The PDK used here is ASAP7 with modified .lib files: the timing, capacitance and power values were changed, while the .lef, .gds and wire RC files are unchanged. All results below are for the modified .lib, and differ from what the original PDK gives.

[src/rtl/icache_multiline_if.sv]
// Fetch-side and memory-side signals of the multi-line instruction cache.
// The cache takes the slave modport; the fetcher/memory environment takes master.
interface icache_multiline_if;
  logic        req_valid;
  logic [31:0] req_pc;
  logic        flush;
  logic [31:0] inst_out;
  logic        valid_out;
  logic        compressed_out;
  logic        mem_en;
  logic [31:0] miss_addr;
  logic        mem_grant;
  logic [7:0]  mem_byte;

  modport master (
    output req_valid, req_pc, flush, mem_grant, mem_byte,
    input  inst_out, valid_out, compressed_out, mem_en, miss_addr
  );

  modport slave (
    input  req_valid, req_pc, flush, mem_grant, mem_byte,
    output inst_out, valid_out, compressed_out, mem_en, miss_addr
  );
endinterface

[src/rtl/icache_multiline.sv]
// Direct-mapped instruction cache returning 32 bits at a halfword-aligned pc,
// refilling whole lines byte-by-byte; fetches may straddle two lines.
module icache_multiline #(
  parameter int unsigned LINE_BYTES = 16,
  parameter int unsigned NUM_LINES  = 16
) (
  input logic               clk_in,
  input logic               rst_in,
  icache_multiline_if.slave bus
);
  localparam int unsigned OFF_W = $clog2(LINE_BYTES);
  localparam int unsigned IDX_W = $clog2(NUM_LINES);
  localparam int unsigned TAG_W = 32 - OFF_W - IDX_W;
  localparam int unsigned CNT_W = OFF_W + 1;

  localparam logic [CNT_W-1:0] LB_CNT       = CNT_W'(LINE_BYTES);
  localparam logic [CNT_W-1:0] LAST_CNT     = CNT_W'(LINE_BYTES - 1);
  localparam logic [OFF_W-1:0] STRADDLE_OFF = OFF_W'(LINE_BYTES - 2);
  localparam logic [31:0]      LINE_MASK    = ~32'(LINE_BYTES - 1);

  localparam logic [0:0] ST_IDLE   = 1'b0;
  localparam logic [0:0] ST_REFILL = 1'b1;

  logic [0:0]           state, state_nx;
  logic [CNT_W-1:0]     iss, iss_nx, rcv, rcv_nx;
  logic                 pend, pend_nx;
  logic [31:0]          base, base_nx;
  logic [NUM_LINES-1:0] valid_q, valid_nx;
  logic                 mem_en_nx;
  logic [31:0]          miss_addr_nx;
  logic                 resp_nx;
  logic                 fill_we, fill_done;

  logic [TAG_W-1:0] tags [NUM_LINES];
  logic [7:0]       data [NUM_LINES][LINE_BYTES];

  // Address split for the two halfwords of the fetch (pc and pc+2)
  logic [31:0]      pc_a, pc2, miss_base;
  logic [OFF_W-1:0] off0, off2;
  logic [IDX_W-1:0] idx0, idx1, ridx, miss_idx;
  logic [TAG_W-1:0] tag0, tag1;
  logic             straddle, hit0, hit1, hit;
  logic [31:0]      inst_nx;

  assign pc_a     = bus.req_pc & ~32'd1;
  assign pc2      = pc_a + 32'd2;
  assign off0     = pc_a[OFF_W-1:0];
  assign off2     = pc2[OFF_W-1:0];
  assign idx0     = pc_a[OFF_W +: IDX_W];
  assign idx1     = pc2[OFF_W +: IDX_W];
  assign tag0     = pc_a[31 -: TAG_W];
  assign tag1     = pc2[31 -: TAG_W];
  assign ridx     = base[OFF_W +: IDX_W];
  assign straddle = (off0 == STRADDLE_OFF);
  assign hit0     = valid_q[idx0] && (tags[idx0] == tag0);
  assign hit1     = valid_q[idx1] && (tags[idx1] == tag1);
  assign hit      = hit0 && (!straddle || hit1);

  // Line of pc is fetched before the line of pc+2
  assign miss_base = hit0 ? (pc2 & LINE_MASK) : (pc_a & LINE_MASK);
  assign miss_idx  = miss_base[OFF_W +: IDX_W];

  // pc,pc+1 always share a line; pc+2,pc+3 share the (possibly next) line
  assign inst_nx = {data[idx1][{off2[OFF_W-1:1], 1'b1}], data[idx1][off2],
                    data[idx0][{off0[OFF_W-1:1], 1'b1}], data[idx0][off0]};

  always_comb begin
    state_nx  = state;
    iss_nx    = iss;
    rcv_nx    = rcv;
    pend_nx   = 1'b0;
    base_nx   = base;
    valid_nx  = valid_q;
    resp_nx   = 1'b0;
    fill_we   = 1'b0;
    fill_done = 1'b0;
    if (bus.flush) begin
      state_nx = ST_IDLE;
      valid_nx = '0;
    end else if (state == ST_IDLE) begin
      if (bus.req_valid && hit) begin
        resp_nx = 1'b1;
      end else if (bus.req_valid) begin
        state_nx           = ST_REFILL;
        base_nx            = miss_base;
        iss_nx             = '0;
        rcv_nx             = '0;
        valid_nx[miss_idx] = 1'b0;
      end
    end else begin
      // Byte granted last cycle arrives now
      if (pend) begin
        fill_we = 1'b1;
        rcv_nx  = rcv + CNT_W'(1);
        if (rcv == LAST_CNT) begin
          fill_done      = 1'b1;
          valid_nx[ridx] = 1'b1;
          state_nx       = ST_IDLE;
        end
      end
      if (bus.mem_en && bus.mem_grant) begin
        iss_nx  = iss + CNT_W'(1);
        pend_nx = 1'b1;
      end
    end
    mem_en_nx    = (state_nx == ST_REFILL) && (iss_nx < LB_CNT);
    miss_addr_nx = base_nx + 32'(iss_nx);
  end

  always_ff @(posedge clk_in or posedge rst_in) begin
    if (rst_in) begin
      state              <= ST_IDLE;
      iss                <= '0;
      rcv                <= '0;
      pend               <= 1'b0;
      base               <= '0;
      valid_q            <= '0;
      bus.mem_en         <= 1'b0;
      bus.miss_addr      <= '0;
      bus.valid_out      <= 1'b0;
      bus.inst_out       <= '0;
      bus.compressed_out <= 1'b0;
    end else begin
      state         <= state_nx;
      iss           <= iss_nx;
      rcv           <= rcv_nx;
      pend          <= pend_nx;
      base          <= base_nx;
      valid_q       <= valid_nx;
      bus.mem_en    <= mem_en_nx;
      bus.miss_addr <= miss_addr_nx;
      bus.valid_out <= resp_nx;
      if (resp_nx) begin
        bus.inst_out       <= inst_nx;
        bus.compressed_out <= (inst_nx[1:0] != 2'b11);
      end
    end
  end

  // Line storage needs no reset; the valid bits guard it
  always_ff @(posedge clk_in) begin
    if (fill_we) data[ridx][rcv[OFF_W-1:0]] <= bus.mem_byte;
    if (fill_done) tags[ridx] <= base[31 -: TAG_W];
  end
endmodule

[src/flat_wrapper.sv]
// flat-port wrapper written by rule: the top's interface ports become plain ports
module icache_multiline_flat 
#(
  parameter int unsigned LINE_BYTES = 16,
  parameter int unsigned NUM_LINES  = 16
)
  (clk_in, rst_in, bus_req_valid, bus_req_pc, bus_flush, bus_mem_grant, bus_mem_byte, bus_inst_out, bus_valid_out, bus_compressed_out, bus_mem_en, bus_miss_addr);
  icache_multiline_if bus_i ();
  input logic clk_in;
  input logic rst_in;
  input wire logic [$bits(bus_i.req_valid)-1:0] bus_req_valid;
  input wire logic [$bits(bus_i.req_pc)-1:0] bus_req_pc;
  input wire logic [$bits(bus_i.flush)-1:0] bus_flush;
  input wire logic [$bits(bus_i.mem_grant)-1:0] bus_mem_grant;
  input wire logic [$bits(bus_i.mem_byte)-1:0] bus_mem_byte;
  output wire logic [$bits(bus_i.inst_out)-1:0] bus_inst_out;
  output wire logic [$bits(bus_i.valid_out)-1:0] bus_valid_out;
  output wire logic [$bits(bus_i.compressed_out)-1:0] bus_compressed_out;
  output wire logic [$bits(bus_i.mem_en)-1:0] bus_mem_en;
  output wire logic [$bits(bus_i.miss_addr)-1:0] bus_miss_addr;
  assign bus_i.req_valid = bus_req_valid;
  assign bus_i.req_pc = bus_req_pc;
  assign bus_i.flush = bus_flush;
  assign bus_i.mem_grant = bus_mem_grant;
  assign bus_i.mem_byte = bus_mem_byte;
  assign bus_inst_out = bus_i.inst_out;
  assign bus_valid_out = bus_i.valid_out;
  assign bus_compressed_out = bus_i.compressed_out;
  assign bus_mem_en = bus_i.mem_en;
  assign bus_miss_addr = bus_i.miss_addr;
  icache_multiline #(.LINE_BYTES(LINE_BYTES), .NUM_LINES(NUM_LINES)) u_core (.clk_in(clk_in), .rst_in(rst_in), .bus(bus_i));
endmodule
[config.mk]
export PLATFORM = asap7
export DESIGN_NAME = icache_multiline_flat
export DESIGN_NICKNAME = d
export VERILOG_FILES = /design/src/rtl/icache_multiline_if.sv /design/src/rtl/icache_multiline.sv /design/src/flat_wrapper.sv
export SDC_FILE = /design/constraint.sdc
export NUM_CORES = 2
export LEC_CHECK = 0
export BC_NLDM_LIB_FILES = /design/modified/asap7sc7p5t_AO_RVT_FF_nldm_211120.lib /design/modified/asap7sc7p5t_INVBUF_RVT_FF_nldm_220122.lib /design/modified/asap7sc7p5t_OA_RVT_FF_nldm_211120.lib /design/modified/asap7sc7p5t_SIMPLE_RVT_FF_nldm_211120.lib /design/modified/asap7sc7p5t_SEQ_RVT_FF_nldm_220123.lib
export CAP_MARGIN = 5
export CORE_UTILIZATION = 40
export CORNER = BC
export CTS_CLUSTER_DIAMETER = 15
export DETAILED_ROUTE_END_ITERATION = 10
export DONT_BUFFER_PORTS = 1
export PLACE_DENSITY = 0.68
export SKIP_LAST_GASP = 1
export SYNTH_ARGS = -nofsm -noshare
export SYNTH_HDL_FRONTEND = slang
export SYNTH_SLANG_ARGS = --single-unit
[constraint.sdc]
# times in ps, capacitances in fF
create_clock -name clk_in -period 1450 [get_ports clk_in]
set_input_delay 290 -clock clk_in [delete_from_list [all_inputs] [get_ports clk_in]]
set_output_delay 290 -clock clk_in [all_outputs]
set_load 1 [all_outputs]
[asap7_excerpts/config.mk]
# Excerpt of asap7/config.mk
# A value set with ?= is a default, which the design's own settings replace.
export DONT_USE_CELLS          = *x1p*_ASAP7* *xp*_ASAP7*
export DONT_USE_CELLS          += SDF* ICG*
export PLACE_DENSITY ?= 0.60
export MIN_ROUTING_LAYER       ?= M2
export MIN_CLK_ROUTING_LAYER   ?= M4
export MAX_ROUTING_LAYER       ?= M7
[asap7_excerpts/tech.lef]
# Excerpt of asap7/lef/asap7_tech_1x_201209.lef
LAYER M2
  TYPE ROUTING ;
  DIRECTION HORIZONTAL ;
  WIDTH 0.018 ;
  PITCH 0.045 0.036 ;
END M2
LAYER M3
  TYPE ROUTING ;
  DIRECTION VERTICAL ;
  PITCH 0.036 ;
  WIDTH 0.018 ;
END M3
LAYER M4
  TYPE ROUTING ;
  DIRECTION HORIZONTAL ;
  PITCH 0.048 ;
  WIDTH 0.024 ;
END M4
LAYER M5
  TYPE ROUTING ;
  DIRECTION VERTICAL ;
  PITCH 0.048 ;
  WIDTH 0.024 ;
END M5
LAYER M6
  TYPE ROUTING ;
  DIRECTION HORIZONTAL ;
  PITCH 0.064 ;
  WIDTH 0.032 ;
END M6
LAYER M7
  TYPE ROUTING ;
  DIRECTION VERTICAL ;
  PITCH 0.064 ;
  WIDTH 0.032 ;
  TYPE ROUTING ;
  DIRECTION VERTICAL ;
END M7
# Excerpt of asap7/lef/asap7sc7p5t_28_R_1x_220121a.lef
SITE asap7sc7p5t
  CLASS CORE ;
  SIZE 0.054 BY 0.270 ;
END asap7sc7p5t
[asap7_excerpts/setRC.tcl]
# Excerpt of asap7/setRC.tcl
# kohm/um and fF/um, for estimates until the routed wires are extracted.
set_layer_rc -layer M2 -resistance 4.62311E-02 -capacitance 1.84542E-01
set_layer_rc -layer M3 -resistance 3.63251E-02 -capacitance 1.53955E-01
set_layer_rc -layer M4 -resistance 2.03083E-02 -capacitance 1.89434E-01
set_layer_rc -layer M5 -resistance 1.93005E-02 -capacitance 1.71593E-01
set_layer_rc -layer M6 -resistance 1.18619E-02 -capacitance 1.76146E-01
set_layer_rc -layer M7 -resistance 1.25311E-02 -capacitance 1.47030E-01
set_wire_rc -signal -resistance 3.23151E-02 -capacitance 1.73323E-01
set_wire_rc -clock -resistance 5.13971E-02 -capacitance 1.44549E-01
[asap7_excerpts/modified/cells.lib]
/* modified .lib (not the original values) */
/* Excerpt of the modified library that the flow read. It holds, for a selection of cell families,
   the type with the most total area after synthesis. It also covers part of the worst setup path
   after layout. Delay tables are given for some arcs of that path, cut to the rows and columns near
   its slews and loads. Where several tables fit an arc's edges, the slowest sets its delay; tables
   that set no delay on this path are left out. The other tables are samples, cut to their first
   index points. All files have the units and conditions of the first. Everything else is left out.
   */
/* /design/modified/asap7sc7p5t_AO_RVT_FF_nldm_211120.lib (modified) */
library (asap7sc7p5t_AO_RVT_FF_nldm_211120) {
  delay_model : table_lookup;
  capacitive_load_unit (1,ff);
  leakage_power_unit : "1pW";
  time_unit : "1ps";
  voltage_unit : "1V";
  nom_voltage : 0.77;
  lu_table_template (delay_template_7x7_x1) {
    variable_1 : input_net_transition;
    variable_2 : total_output_net_capacitance;
  }
  power_lut_template (power_template_7x7_x1) {
    variable_1 : input_transition_time;
    variable_2 : total_output_net_capacitance;
  }
  cell (AO211x2_ASAP7_75t_R) {
    area : 0.23328;
    pin (Y) {
      direction : output;
      function : "(A1 * A2) + (B) + (C)";
      max_capacitance : 92.16;
      timing () {
        related_pin : "A2";
        timing_sense : positive_unate;
        timing_type : combinational;
        cell_fall (delay_template_7x7_x1) {
          index_1 ("10, 20");
          index_2 ("5.76, 11.52");
          values ( \
            "21.619, 27.928", \
            "23.1284, 29.4398" \
          );
        }
      }
    }
    pin (A1) {
      direction : input;
      capacitance : 1.04899;
    }
    pin (A2) {
      direction : input;
      capacitance : 0.994018;
    }
    pin (B) {
      direction : input;
      capacitance : 0.948973;
    }
    pin (C) {
      direction : input;
      capacitance : 0.991268;
    }
  }
  cell (AO21x1_ASAP7_75t_R) {
    area : 0.08748;
    leakage_power () {
      value : 32.806;
    }
    pin (Y) {
      direction : output;
      function : "(A1 * A2) + (B)";
      max_capacitance : 46.08;
      internal_power () {
        related_pin : "B";
        when : "(!A1 * !A2)";
        rise_power (power_template_7x7_x1) {
          index_1 ("5, 10, 20");
          index_2 ("0.72, 1.44");
          values ( \
            "0.145739, 0.152595", \
            "0.138741, 0.144383", \
            "0.134644, 0.139758" \
          );
        }
      }
    }
    pin (A1) {
      direction : input;
      capacitance : 0.651008;
    }
    pin (A2) {
      direction : input;
      capacitance : 0.665882;
    }
    pin (B) {
      direction : input;
      capacitance : 0.666186;
    }
  }
}
/* /design/modified/asap7sc7p5t_INVBUF_RVT_FF_nldm_220122.lib (modified) */
library (asap7sc7p5t_INVBUF_RVT_FF_nldm_211120) {
  lu_table_template (delay_template_7x7_x1) {
    variable_1 : input_net_transition;
    variable_2 : total_output_net_capacitance;
  }
  cell (BUFx24_ASAP7_75t_R) {
    area : 0.4374;
    pin (Y) {
      direction : output;
      function : "A";
      max_capacitance : 1474.56;
      timing () {
        related_pin : "A";
        timing_sense : positive_unate;
        timing_type : combinational;
        cell_rise (delay_template_7x7_x1) {
          index_1 ("5, 10, 20");
          index_2 ("92.16, 184.32");
          values ( \
            "20.0918, 29.3984", \
            "21.0758, 30.3858", \
            "22.9309, 32.2416" \
          );
        }
      }
    }
    pin (A) {
      direction : input;
      capacitance : 3.36348;
    }
  }
  cell (BUFx2_ASAP7_75t_R) {
    area : 0.0729;
    leakage_power () {
      value : 66.9735;
    }
    pin (Y) {
      direction : output;
      function : "A";
      max_capacitance : 92.16;
    }
    pin (A) {
      direction : input;
      capacitance : 0.744384;
    }
  }
  cell (INVx1_ASAP7_75t_R) {
    area : 0.04374;
    leakage_power () {
      value : 26.4191;
    }
    pin (Y) {
      direction : output;
      function : "!A";
      max_capacitance : 46.08;
    }
    pin (A) {
      direction : input;
      capacitance : 0.642693;
    }
  }
  cell (INVx3_ASAP7_75t_R) {
    area : 0.0729;
    pin (Y) {
      direction : output;
      function : "!A";
      max_capacitance : 92.16;
      timing () {
        related_pin : "A";
        timing_sense : negative_unate;
        timing_type : combinational;
        cell_fall (delay_template_7x7_x1) {
          index_1 ("160, 320");
          index_2 ("23.04, 46.08");
          values ( \
            "33.3846, 50.1873", \
            "43.0381, 65.6738" \
          );
        }
      }
    }
    pin (A) {
      direction : input;
      capacitance : 1.84188;
    }
  }
}
/* /design/modified/asap7sc7p5t_OA_RVT_FF_nldm_211120.lib (modified) */
library (asap7sc7p5t_OA_RVT_FF_nldm_211120) {
  lu_table_template (delay_template_7x7_x1) {
    variable_1 : input_net_transition;
    variable_2 : total_output_net_capacitance;
  }
  power_lut_template (power_template_7x7_x1) {
    variable_1 : input_transition_time;
    variable_2 : total_output_net_capacitance;
  }
  cell (OA211x2_ASAP7_75t_R) {
    area : 0.11664;
    leakage_power () {
      value : 46.1454;
    }
    pin (Y) {
      direction : output;
      function : "(A1 * B * C) + (A2 * B * C)";
      max_capacitance : 92.16;
      internal_power () {
        related_pin : "C";
        when : "(!A1 * A2 * B)";
        rise_power (power_template_7x7_x1) {
          index_1 ("5, 10");
          index_2 ("1.44, 2.88, 5.76");
          values ( \
            "0.200753, 0.206001, 0.214079", \
            "0.198891, 0.203962, 0.212109" \
          );
        }
      }
    }
    pin (A1) {
      direction : input;
      capacitance : 0.665634;
    }
    pin (A2) {
      direction : input;
      capacitance : 0.701615;
    }
    pin (B) {
      direction : input;
      capacitance : 0.537531;
    }
    pin (C) {
      direction : input;
      capacitance : 0.550131;
    }
  }
  cell (OA221x2_ASAP7_75t_R) {
    area : 0.23328;
    pin (Y) {
      direction : output;
      function : "(A1 * B1 * C) + (A1 * B2 * C) + (A2 * B1 * C) + (A2 * B2 * C)";
      max_capacitance : 92.16;
      timing () {
        related_pin : "A2";
        timing_sense : positive_unate;
        timing_type : combinational;
        when : "(!A1 * B1 * B2 * C)";
        cell_fall (delay_template_7x7_x1) {
          index_1 ("80, 160");
          index_2 ("1.44, 2.88, 5.76");
          values ( \
            "34.3155, 36.4398, 39.7747", \
            "45.2488, 47.5671, 51.0782" \
          );
        }
      }
    }
    pin (A1) {
      direction : input;
      capacitance : 1.18301;
    }
    pin (A2) {
      direction : input;
      capacitance : 1.26076;
    }
    pin (B1) {
      direction : input;
      capacitance : 1.15955;
    }
    pin (B2) {
      direction : input;
      capacitance : 1.24105;
    }
    pin (C) {
      direction : input;
      capacitance : 1.21229;
    }
  }
}
/* /design/modified/asap7sc7p5t_SIMPLE_RVT_FF_nldm_211120.lib (modified) */
library (asap7sc7p5t_SIMPLE_RVT_FF_nldm_250407) {
  lu_table_template (delay_template_7x7) {
    variable_1 : input_net_transition;
    variable_2 : total_output_net_capacitance;
  }
  cell (AND2x4_ASAP7_75t_R) {
    area : 0.1458;
    pin (Y) {
      direction : output;
      function : "(A * B)";
      max_capacitance : 184.32;
      timing () {
        related_pin : "B";
        timing_sense : positive_unate;
        timing_type : combinational;
        cell_fall (delay_template_7x7) {
          index_1 ("20, 40");
          index_2 ("46.08, 92.16, 184.32");
          values ( \
            "27.731, 44.3957, 77.6928", \
            "30.802, 47.4843, 80.7711" \
          );
        }
      }
    }
    pin (A) {
      direction : input;
      capacitance : 0.992895;
    }
    pin (B) {
      direction : input;
      capacitance : 0.956824;
    }
  }
  cell (AND3x1_ASAP7_75t_R) {
    area : 0.08748;
    cell_leakage_power : 45.7824;
    leakage_power () {
      value : 45.7824;
    }
    pin (Y) {
      direction : output;
      function : "(A * B * C)";
      max_capacitance : 46.08;
    }
    pin (A) {
      direction : input;
      capacitance : 0.574923;
    }
    pin (B) {
      direction : input;
      capacitance : 0.538953;
    }
    pin (C) {
      direction : input;
      capacitance : 0.567967;
    }
  }
  cell (FAx1_ASAP7_75t_R) {
    area : 0.20412;
    cell_leakage_power : 116.344;
    leakage_power () {
      value : 116.344;
    }
    pin (CON) {
      direction : output;
      function : "(!A * !B) + (!A * !CI) + (!B * !CI)";
      max_capacitance : 46.08;
      timing () {
        related_pin : "A";
        timing_sense : negative_unate;
        timing_type : combinational;
        cell_rise (delay_template_7x7) {
          index_1 ("5, 10, 20");
          index_2 ("0.72, 1.44");
          values ( \
            "14.4675, 18.3608", \
            "15.8624, 19.7688", \
            "18.4141, 22.3203" \
          );
        }
      }
    }
    pin (SN) {
      direction : output;
      function : "(A * B * !CI) + (A * !B * CI) + (!A * B * CI) + (!A * !B * !CI)";
      max_capacitance : 46.08;
    }
    pin (A) {
      direction : input;
      capacitance : 2.75843;
    }
    pin (B) {
      direction : input;
      capacitance : 3.02667;
    }
    pin (CI) {
      direction : input;
      capacitance : 2.22924;
    }
  }
  cell (NAND2x1_ASAP7_75t_R) {
    area : 0.08748;
    cell_leakage_power : 34.3207;
    leakage_power () {
      value : 34.3207;
    }
    pin (Y) {
      direction : output;
      function : "(!A) + (!B)";
      max_capacitance : 46.08;
    }
    pin (A) {
      direction : input;
      capacitance : 1.32715;
    }
    pin (B) {
      direction : input;
      capacitance : 1.32908;
    }
  }
  cell (NAND3x1_ASAP7_75t_R) {
    area : 0.16038;
    pin (Y) {
      direction : output;
      function : "(!A) + (!B) + (!C)";
      max_capacitance : 46.08;
      timing () {
        related_pin : "A";
        timing_sense : negative_unate;
        timing_type : combinational;
        cell_fall (delay_template_7x7) {
          index_1 ("10, 20");
          index_2 ("0.72, 1.44, 2.88");
          values ( \
            "7.08599, 9.00475, 12.197", \
            "8.49438, 10.9874, 15.0419" \
          );
        }
      }
    }
    pin (A) {
      direction : input;
      capacitance : 1.74744;
    }
    pin (B) {
      direction : input;
      capacitance : 1.69981;
    }
    pin (C) {
      direction : input;
      capacitance : 1.64009;
    }
  }
  cell (NOR2x1_ASAP7_75t_R) {
    area : 0.08748;
    cell_leakage_power : 23.8539;
    leakage_power () {
      value : 23.8539;
    }
    pin (Y) {
      direction : output;
      function : "(!A * !B)";
      max_capacitance : 46.08;
      timing () {
        related_pin : "B";
        timing_sense : negative_unate;
        timing_type : combinational;
        cell_fall (delay_template_7x7) {
          index_1 ("20, 40");
          index_2 ("1.44, 2.88");
          values ( \
            "11.4265, 15.6103", \
            "14.5169, 20.0074" \
          );
        }
      }
    }
    pin (A) {
      direction : input;
      capacitance : 1.42717;
    }
    pin (B) {
      direction : input;
      capacitance : 1.44649;
    }
  }
  cell (OR3x1_ASAP7_75t_R) {
    area : 0.08748;
    cell_leakage_power : 34.9472;
    leakage_power () {
      value : 34.9472;
    }
    pin (Y) {
      direction : output;
      function : "(A) + (B) + (C)";
      max_capacitance : 46.08;
    }
    pin (A) {
      direction : input;
      capacitance : 0.588326;
    }
    pin (B) {
      direction : input;
      capacitance : 0.551868;
    }
    pin (C) {
      direction : input;
      capacitance : 0.581641;
    }
  }
  cell (OR4x1_ASAP7_75t_R) {
    area : 0.10206;
    pin (Y) {
      direction : output;
      function : "(A) + (B) + (C) + (D)";
      max_capacitance : 46.08;
      timing () {
        related_pin : "B";
        timing_sense : positive_unate;
        timing_type : combinational;
        cell_fall (delay_template_7x7) {
          index_1 ("10, 20, 40");
          index_2 ("0.72, 1.44");
          values ( \
            "17.7738, 19.8441", \
            "19.3149, 21.38", \
            "22.0868, 24.2323" \
          );
        }
      }
    }
    pin (A) {
      direction : input;
      capacitance : 0.591237;
    }
    pin (B) {
      direction : input;
      capacitance : 0.552281;
    }
    pin (C) {
      direction : input;
      capacitance : 0.551101;
    }
    pin (D) {
      direction : input;
      capacitance : 0.567399;
    }
  }
  cell (TIEHIx1_ASAP7_75t_R) {
    area : 0.04374;
    cell_leakage_power : 0.432423;
    leakage_power () {
      value : 0.432423;
    }
    pin (H) {
      direction : output;
      function : "1";
    }
  }
  cell (XNOR2x2_ASAP7_75t_R) {
    area : 0.16038;
    cell_leakage_power : 74.0952;
    leakage_power () {
      value : 74.0952;
    }
    pin (Y) {
      direction : output;
      function : "(A * B) + (!A * !B)";
      max_capacitance : 92.16;
    }
    pin (A) {
      direction : input;
      capacitance : 1.20129;
    }
    pin (B) {
      direction : input;
      capacitance : 1.12592;
    }
  }
  cell (XOR2x2_ASAP7_75t_R) {
    area : 0.16038;
    pin (Y) {
      direction : output;
      function : "(A * !B) + (!A * B)";
      max_capacitance : 92.16;
      timing () {
        related_pin : "B";
        timing_sense : non_unate;
        timing_type : combinational;
        cell_rise (delay_template_7x7) {
          index_1 ("10, 20");
          index_2 ("1.44, 2.88");
          values ( \
            "26.4078, 29.1385", \
            "29.4864, 32.2147" \
          );
        }
      }
    }
    pin (A) {
      direction : input;
      capacitance : 1.10537;
    }
    pin (B) {
      direction : input;
      capacitance : 1.20073;
    }
  }
}
/* /design/modified/asap7sc7p5t_SEQ_RVT_FF_nldm_220123.lib (modified) */
library (asap7sc7p5t_SEQ_RVT_FF_nldm_220123) {
  lu_table_template (delay_template_7x7) {
    variable_1 : input_net_transition;
    variable_2 : total_output_net_capacitance;
  }
  power_lut_template (passive_power_template_7x1) {
    variable_1 : input_transition_time;
  }
  cell (DFFHQNx1_ASAP7_75t_R) {
    area : 0.2916;
    leakage_power () {
      value : 94.9397;
    }
    pin (QN) {
      direction : output;
      function : "IQN";
      max_capacitance : 46.08;
      timing () {
        related_pin : "CLK";
        timing_sense : non_unate;
        timing_type : rising_edge;
        cell_rise (delay_template_7x7) {
          index_1 ("5, 10, 20");
          index_2 ("0.72, 1.44");
          values ( \
            "25.6537, 28.1855", \
            "26.8491, 29.3507", \
            "28.7977, 31.331" \
          );
        }
      }
    }
    pin (CLK) {
      direction : input;
      capacitance : 0.689053;
      internal_power () {
        when : "(!D * !QN)";
        fall_power (passive_power_template_7x1) {
          index_1 ("5, 10, 20");
          values ( \
            "0.620447, 0.615439, 0.610982" \
          );
        }
      }
    }
    pin (D) {
      direction : input;
      capacitance : 0.820182;
    }
    ff (IQN,IQNN) {
      clocked_on : "CLK";
      next_state : "!D";
    }
  }
}
Results with the modified .lib:
[After elaboration in Yosys (flattened, before gate mapping)]
Memories as Yosys holds them, arrays and structs flattened.
Cells that the tools add are included.
W data, S select, Z words.
Cells by class
  add/subtract/negate cells: 4
  $lt $le $gt $ge: 13
  equality and inequality tests: 10
  mux-type cells: 65
  bitwise gates (word level): 9
  reduce and logical (&&, ||, !) cells: 15
Operators with widths (number)
  $mux W32: 5
  $bmux W8 S4: 4
  $mux W128: 1
  $mux W16: 6
  $mux W8: 9
  $eq A24 B24 Y1: 2
  $mux W5: 9
  $add A32 B2 Y32 const B: 1
  $add A32 B5 Y32: 1
  $demux W8 S4: 1
  $mux W1: 26
  $ge A5 B5 Y1 const B: 5
  $not A4 Y5: 5
  $lt A4 B5 Y1 const B: 4
  $and A16 B16 Y16: 1
  $not A16 Y16: 1
  $or A16 B16 Y16: 1
  $add A5 B1 Y5 const B: 2
  $logic_and A1 B1 Y1: 9
  $bmux W1 S4: 2
  $demux W1 S4: 2
  $ge A4 B1 Y1 const B: 2
  $reduce_and A4 Y1: 2
  $ne A3 B3 Y1 const B: 2
  other kinds (12): 13
Word-level totals
  bits in registers: 127
  RAM bits: 2432
  input bits: 45
  output and inout bits: 67
  word-level logic and storage cells: 129
  memories kept: 2
Memories
  u_core.data: depth 16, width 128, read ports 2, clocked after memory_dff 0, write ports 1, line icache_multiline.sv:35  | logic [7:0] data [NUM_LINES][LINE_BYTES];
  u_core.tags: depth 16, width 24, read ports 2, clocked after memory_dff 0, write ports 1, line icache_multiline.sv:34  | logic [TAG_W-1:0] tags [NUM_LINES];

[Depth between registers and ports, before layout]
  word-level depth: 14
  depth in mapped cells: 25
  mapped depth without buffers: 18

[Least setup slack after synthesis]
No wires, ideal clock.
  path kind: input to register
  from: input bus_req_pc[4]
  to: register, netlist name u_core.bus.miss_addr[31]
  library setup time: 11.2 ps
  data arrival time: 667.0 ps
  data required time: 1438.8 ps
  path slack: 771.8 ps
  stages: 20
  path buffers: 3
  path through: BUFx3 > AND5x2 > BUFx6f > AND5x2 > AND4x1 > AND4x1 > XNOR2x2 > NAND3x1 > NAND3x1 > OR4x1 > OR5x1 > AOI211x1 > BUFx2 > OA31x2 > OA221x2 > OA211x2 > AND4x1 > AND4x1 > AND4x1 > XOR2x2
On the way
  cells in the longest elaborated chain, start to end: 11
  elaborated cells between the ends (all ways): 22
  those cells by class: 2 x add/sub; 2 x eq/ne; 12 x mux; 5 x reduce/logical; 1 x memory
RTL lines
  start, declared: line flat_wrapper.sv:12  | input wire logic [$bits(bus_i.req_pc)-1:0] bus_req_pc;
  $add A32 B2 Y32: line icache_multiline.sv:46  | assign pc2 = pc_a + 32'd2;
  $mem_v2 Z16 W24 / $bmux W1 S4 (equally long branches)
  $eq A24 B24 Y1 / $mux W1 (equally long branches): line icache_multiline.sv:56  | assign hit1 = valid_q[idx1] && (tags[idx1] == tag1);
  $logic_and A1 B1 Y1: line icache_multiline.sv:56
  $logic_or A1 B1 Y1: line icache_multiline.sv:57  | assign hit = hit0 && (!straddle || hit1);
  $logic_and A1 B1 Y1: line icache_multiline.sv:57
  $logic_and A1 B1 Y1: line icache_multiline.sv:81  | if (bus.req_valid && hit) begin
  $mux W32 / $mux W5 (equally long branches): line icache_multiline.sv:81
  $mux W32 / $mux W5 (equally long branches): line icache_multiline.sv:80  | end else if (state == ST_IDLE) begin
  $mux W32 / $mux W5 (equally long branches): line icache_multiline.sv:77  | if (bus.flush) begin
  $add A32 B5 Y32 *: line icache_multiline.sv:107  | miss_addr_nx = base_nx + 32'(iss_nx);
  named net u_core.miss_addr_nx[31]: line icache_multiline.sv:30  | logic [31:0] miss_addr_nx;
The timed path passes the listed nets; every way through them passes the cells marked *. The select of a mux whose other input is x is not followed.
A chain may end at the register's enable or synchronous reset.

[Worst setup path in the final report]
  from: input bus_req_pc[4]
  to: register, netlist name u_core.bus.miss_addr[17]
On the way
  cells in the longest elaborated chain, start to end: 11
  elaborated cells between the ends (all ways): 22
  those cells by class: 2 x add/sub; 2 x eq/ne; 12 x mux; 5 x reduce/logical; 1 x memory
RTL lines (line)
  $add A32 B2 Y32: icache_multiline.sv:46
  $mem_v2 Z16 W24 / $bmux W1 S4 (equally long branches)
  $eq A24 B24 Y1 / $mux W1 (equally long branches): icache_multiline.sv:56
  $logic_and A1 B1 Y1: icache_multiline.sv:56
  $logic_or A1 B1 Y1: icache_multiline.sv:57
  $logic_and A1 B1 Y1: icache_multiline.sv:57
  $logic_and A1 B1 Y1: icache_multiline.sv:81
  $mux W32 / $mux W5 (equally long branches): icache_multiline.sv:81
  $mux W32 / $mux W5 (equally long branches): icache_multiline.sv:80
  $mux W32 / $mux W5 (equally long branches): icache_multiline.sv:77
  $add A32 B5 Y32 *: icache_multiline.sv:107
  named net u_core.miss_addr_nx[17]: icache_multiline.sv:30
Marked as above.

[Cells and area after synthesis, for the excerpt's cell types]
Instances and area
  DFFHQNx1: number 2432, area of all instances 709.171 um2
  OA211x2: number 2039, area of all instances 237.829 um2
  AO21x1: number 2605, area of all instances 227.885 um2
  NOR2x1: number 2042, area of all instances 178.634 um2
  NAND2x1: number 1983, area of all instances 173.473 um2
  BUFx2: number 1882, area of all instances 137.198 um2
  OR3x1: number 973, area of all instances 85.118 um2
  INVx1: number 1278, area of all instances 55.900 um2
  AND3x1: number 636, area of all instances 55.637 um2
  XNOR2x2: number 63, area of all instances 10.104 um2
  OR4x1: number 98, area of all instances 10.002 um2
  XOR2x2: number 21, area of all instances 3.368 um2
  NAND3x1: number 20, area of all instances 3.208 um2
  AO211x2: number 3, area of all instances 0.700 um2
  OA221x2: number 2, area of all instances 0.467 um2
  FAx1: number 1, area of all instances 0.204 um2
  INVx3: number 1, area of all instances 0.073 um2
  TIEHIx1: number 1, area of all instances 0.044 um2
  other types (34): number 2323, area of all instances 283.391 um2
  all cells: number 18403, area of all instances 2172.405 um2

[Cell delays on the worst setup path of the routed design]
Loads are pin plus wire capacitance. Wire resistance can move a delay away from a plain table lookup.
Launch
  path kind: input to register
  arrival at the input port: 290.0 ps
Arc by arc
  BUFx24: timing arc A->Y, edge in and out rise->rise, input wire delay 0.3 ps, input slew 0.9 ps, load capacitance 152.34 fF, cell delay 11.8 ps
  INVx3: timing arc A->Y, edge in and out rise->fall, input wire delay 151.9 ps, input slew 483.1 ps, load capacitance 25.48 fF, cell delay 48.3 ps
  BUFx6f: timing arc A->Y, edge in and out fall->fall, input wire delay 9.2 ps, input slew 94.9 ps, load capacitance 111.19 fF, cell delay 20.3 ps
  OR5x1: timing arc B->Y, edge in and out fall->fall, input wire delay 64.9 ps, input slew 214.6 ps, load capacitance 7.48 fF, cell delay 56.7 ps
  AND2x4: timing arc B->Y, edge in and out fall->fall, input wire delay 0.6 ps, input slew 35.6 ps, load capacitance 57.49 fF, cell delay 19.0 ps
  BUFx6f: timing arc A->Y, edge in and out fall->fall, input wire delay 59.9 ps, input slew 188.3 ps, load capacitance 63.27 fF, cell delay 30.5 ps
  OR4x1: timing arc A->Y, edge in and out fall->fall, input wire delay 33.3 ps, input slew 107.1 ps, load capacitance 1.40 fF, cell delay 31.9 ps
  NAND2x1: timing arc A->Y, edge in and out fall->rise, input wire delay 0.1 ps, input slew 10.9 ps, load capacitance 1.44 fF, cell delay 12.7 ps
  OA22x2: timing arc B1->Y, edge in and out rise->rise, input wire delay 0.2 ps, input slew 15.5 ps, load capacitance 5.92 fF, cell delay 17.8 ps
  NAND3x1: timing arc A->Y, edge in and out rise->fall, input wire delay 2.2 ps, input slew 17.9 ps, load capacitance 1.16 fF, cell delay 9.6 ps
  OR4x1: timing arc B->Y, edge in and out fall->fall, input wire delay 0.2 ps, input slew 13.6 ps, load capacitance 0.85 fF, cell delay 18.7 ps
  OR5x1: timing arc B->Y, edge in and out fall->fall, input wire delay 0.1 ps, input slew 7.6 ps, load capacitance 2.35 fF, cell delay 24.7 ps
  AO211x2: timing arc A2->Y, edge in and out fall->fall, input wire delay 0.3 ps, input slew 14.8 ps, load capacitance 7.53 fF, cell delay 23.2 ps
  AND3x1: timing arc B->Y, edge in and out fall->fall, input wire delay 2.5 ps, input slew 24.0 ps, load capacitance 4.27 fF, cell delay 15.1 ps
  BUFx3: timing arc A->Y, edge in and out fall->fall, input wire delay 0.3 ps, input slew 15.8 ps, load capacitance 42.55 fF, cell delay 15.5 ps
  OA221x2: timing arc A2->Y, edge in and out fall->fall, input wire delay 41.2 ps, input slew 133.6 ps, load capacitance 3.83 fF, cell delay 44.8 ps
  OA211x2: timing arc C->Y, edge in and out fall->fall, input wire delay 0.2 ps, input slew 14.0 ps, load capacitance 8.67 fF, cell delay 29.3 ps
  NAND2x1: timing arc A->Y, edge in and out fall->rise, input wire delay 0.3 ps, input slew 23.4 ps, load capacitance 4.22 fF, cell delay 25.1 ps
  NOR2x1: timing arc B->Y, edge in and out rise->fall, input wire delay 1.3 ps, input slew 36.3 ps, load capacitance 1.97 fF, cell delay 15.8 ps
  AND3x1: timing arc C->Y, edge in and out fall->fall, input wire delay 0.1 ps, input slew 18.8 ps, load capacitance 2.91 fF, cell delay 13.0 ps
  XOR2x2: timing arc B->Y, edge in and out fall->rise, input wire delay 0.4 ps, input slew 11.1 ps, load capacitance 0.90 fF, cell delay 25.7 ps
At the end point
  data arrival time: 1169.1 ps
  data required time: 1518.9 ps
  path slack: 349.8 ps

Results with the modified .lib:
==> results.yml <==
cells_and_area:
  syn2layout_area_growth_pct: -0.03890
  finalNetCount: 16980
  n_antenna_cell: 0
  drive_above_1_share_pct: 23.15
  layout_commonest_cell: "AO21x1"
  final_cell_mix: "AO21x1 (2605), DFFHQNx1 (2432), NOR2x1 (2042)"
synthesis:
  synth-main-ff-cell: "DFFHQNx1"
  ys_warn_count: 1
  ys_seq_area_share_pct: 34.86
  synth_comb_area_leader: "compound AO/OA/AOI/OAI gates"
  synth_cells: 18400
  netlist_top_cells_area: "DFFHQNx1 (33%), OA211x2 (11%), AO21x1 (10%)"
  yosys.area.top_type: "DFFHQNx1"
  synth-simple-area-share_pct: 27.15
  syn_area_um2: 2172
  synth_xor_area_share_pct: 0.7490
  async_flop_share_pct: 4.963
  synth_top_area_share_pct: 32.64
  synthAdderAreaFrac_pct: 0.01544
  avgSynthCellArea_um2: 0.1180
  yosys_register_bits: 2559
  synth_compound_area_share_pct: 28.17
  yosys.cell_types.count: 52
timing:
  finalMaxSlewViolations: 587
  setup_viol: 0
  fin_crit_ps: 1100
  hold_violations: 0
  final.setup.tns_ps: 0
  max_freq_mhz: 908.9
  fin_skew_ps: 18.61
  slew-limit-headroom_pct: -91.52
  period_share_pct: 75.88
  rsz0062_at_grt: "no"
  finalWorstSetupSlack_ps: 349.8
  worst_slew_pin_slew_ps: 612.9
drt:
  topRoutingLayerUsed: "M7"
  m2_length_um: 21800
  drc_errors: 0
  wl_m4_um: 10090
  dr.pass1.iters: 6
  wl_m3_um: 28540
  route.vias.total: 164200
  wl_um: 62010
  postRouteAntennaNets: 0
  wl_per_cell_um: 3.472
  viasPerCell: 9.195
  drtIter0Drc: 4347
floorplan:
  coreArea_um2: 5409
  io_pins: 112
  rows: 272
  die_h_um: 75.70
  start_util_pct: 40.16
  die_area_um2: 5730
  die-width_um: 75.70
placement:
  gp_congestion: 0.6117
  place_worst_setup_slack_ps: 487.4
  dp_hpwl_um: 36480
  portBuffers: 0
clock_network:
  cts_tree: "built"
  postCtsSetupRepairBufs: 0
  clk_latency_ps: 86
  clkTransAtPathRegs_ps: 17
  cts_max_path_buffers: 4
  cts_root_buffer: "BUFx16f"
  h-tree-depth: 3
  cts_sinks: 2559
  holdBufCountCts: 0
  cts-buffers-inserted: 125
  post_cts_resized: 0
global_route:
  grt_pass1_wl_um: 86690
  grt_pass1_vias: 135500
  grt_max_degree: 281
  grt_use_total_pct: 12.35
  overflow: 0
run:
  maxCapViolCount: 0
critical_path:
  cp_cell_sequence: "BUFx24, INVx3, BUFx6f, OR5x1, AND2x4, BUFx6f, OR4x1, NAND2x1, OA22x2, NAND3x1, OR4x1, OR5x1, AO211x2, AND3x1, BUFx3, OA221x2, OA211x2, NAND2x1, NOR2x1, AND3x1, XOR2x2"
  end_kind: "register"
  cp_data_arrival_time_ps: 1169
  critical-path-slowest-cell: "OR5x1"
  crit_type: "input pin to register"
  cpPeakStageDelay_ps: 57
  worstPathMaxFanout: 129
  start_kind: "input pin"
  cp.required_ps: 1519
status:
  status: "finished, violations left"
  violations: "slew limit"
power:
  ir_drop_uv: 1963
  p_sw_share_pct: 29.23
  p_comb_share_pct: 16.6
  clkPwrFrac_pct: 48.5
  p_seq_share_pct: 34.9
  power.switching_mw: 1.969
  p_per_area_nw_per_um2: 3101
  p_leak_nw: 789.2
  p_int_mw: 4.765
hold_path:
  min_path_type: "register to register"
-- power groups by stage --
| stage | Combinational [mW] | Clock, mW | Sequential (mW) |
|---|---|---|---|
| 6_report | 1.12 | 3.27 | 2.35 |
| 5_1_grt | 1.14 | 3.34 | 2.35 |
| 4_1_cts | 1.06 | 3.27 | 2.35 |
| 3_5_place_dp | 1.06 | 0 | 2.42 |
| 3_3_place_gp | 1.06 | 0 | 2.42 |
| 2_1_floorplan | 0.968 | 0 | 2.39 |
-- critical path, delay by kind of cell --
family | cells | cell delay (ps)
buffers and inverters | 5 | 126
AO/OA/AOI/OAI | 4 | 115
AND/OR/NAND/NOR | 11 | 242
XOR/XNOR | 1 | 26
-- cell type report --
cell class / instances / area, µm²
clock buffer: 162 / 63.41
clock inverter: 70 / 9.623
fill: 25200 / 3238
inverter: 1279 / 56.09
multi-input combinational: 12650 / 1219
sequential: 2559 / 757.3
tap: 818 / 23.85
tie: 127 / 5.555
timing repair buffer: 197 / 36.77
-- registers in the layout, indices dropped and copies added, names as in the netlist --
register,cells
u_core.data,2048
u_core.tags,384
u_core.base,32
u_core.bus.inst_out,32
u_core.bus.miss_addr,32
u_core.valid_q,16
u_core.iss,5
u_core.rcv,5
u_core.bus.compressed_out,1
u_core.bus.mem_en,1
u_core.bus.valid_out,1
u_core.pend,1
u_core.state,1
-- metrics by stage --
step	cell area, µm²	util (%)	cells	power [mW]	hold slack, ps
global placement	2088	38.60	17600	3.481	27.61
detailed placement	2088	38.61	17600	3.483	27.82
global route	2172	40.14	17860	6.826	28.37
finish	2172	40.14	17860	6.734	27.83
floorplan	2178	-	18530	3.359	26.99
CTS	2162	39.96	17840	6.687	27.98
-- worst paths after layout --
path	start	to	slack, ps	cells past startpoint
setup / recovery	bus_req_pc[4]	u_core.bus.miss_addr[17]$_DFF_PP0_	350	21
hold / removal	u_core.tags[5][5]$_DFFE_PP_	u_core.tags[5][5]$_DFFE_PP_	28	1
setup reg to reg	u_core.tags[7][0]$_DFFE_PP_	u_core.bus.miss_addr[10]$_DFF_PP0_	945	17
hold reg to reg	u_core.tags[5][5]$_DFFE_PP_	u_core.tags[5][5]$_DFFE_PP_	28	1
max in group asynchronous	rst_in	u_core.valid_q[1]$_DFFE_PP0P_	1055	2
min in group asynchronous	rst_in	u_core.bus.miss_addr[26]$_DFF_PP0_	214	1
-- synth_stat cells (all sizes together), types with 14 or more instances --
cell type  instances
AND5              26
OR2              150
OR5               16
AOI22             14
DFFHQN          2432
OR3              973
AO21            2607
DFFASRHQN        127
OR4               98
AND4              69
OA211           2039
AOI21            322
AO221             42
OA22              60
XOR2              30
AOI211            21
BUF             1918
AO22              15
OA21             478
AND2             632
NOR2            2044
AND3             636
INV             1279
XNOR2             70
NAND2           1986
NAND3             20
OAI21            213
-- cell families (layout without fill, tap and decap cells) --
logic type / count (synthesis) / in the layout
buf+inv: 3197 / 1708
xor+xnor: 100 / 100
fa+ha+maj: 2 / 2
compound gates: 5881 / 5881
simple gates: 6663 / 6663
flops: 2559 / 2559
other cells: 1 / 127
-- layer usage --
layer  vias up  GRT usage (%)
M3       12800          24.16
M1       59390              -
M2       91110          29.07
M4         877          5.151
M5          33          1.937
M6           6       0.001074
M7           -        0.03252
Note: power is estimated with default switching activity, not from simulation.
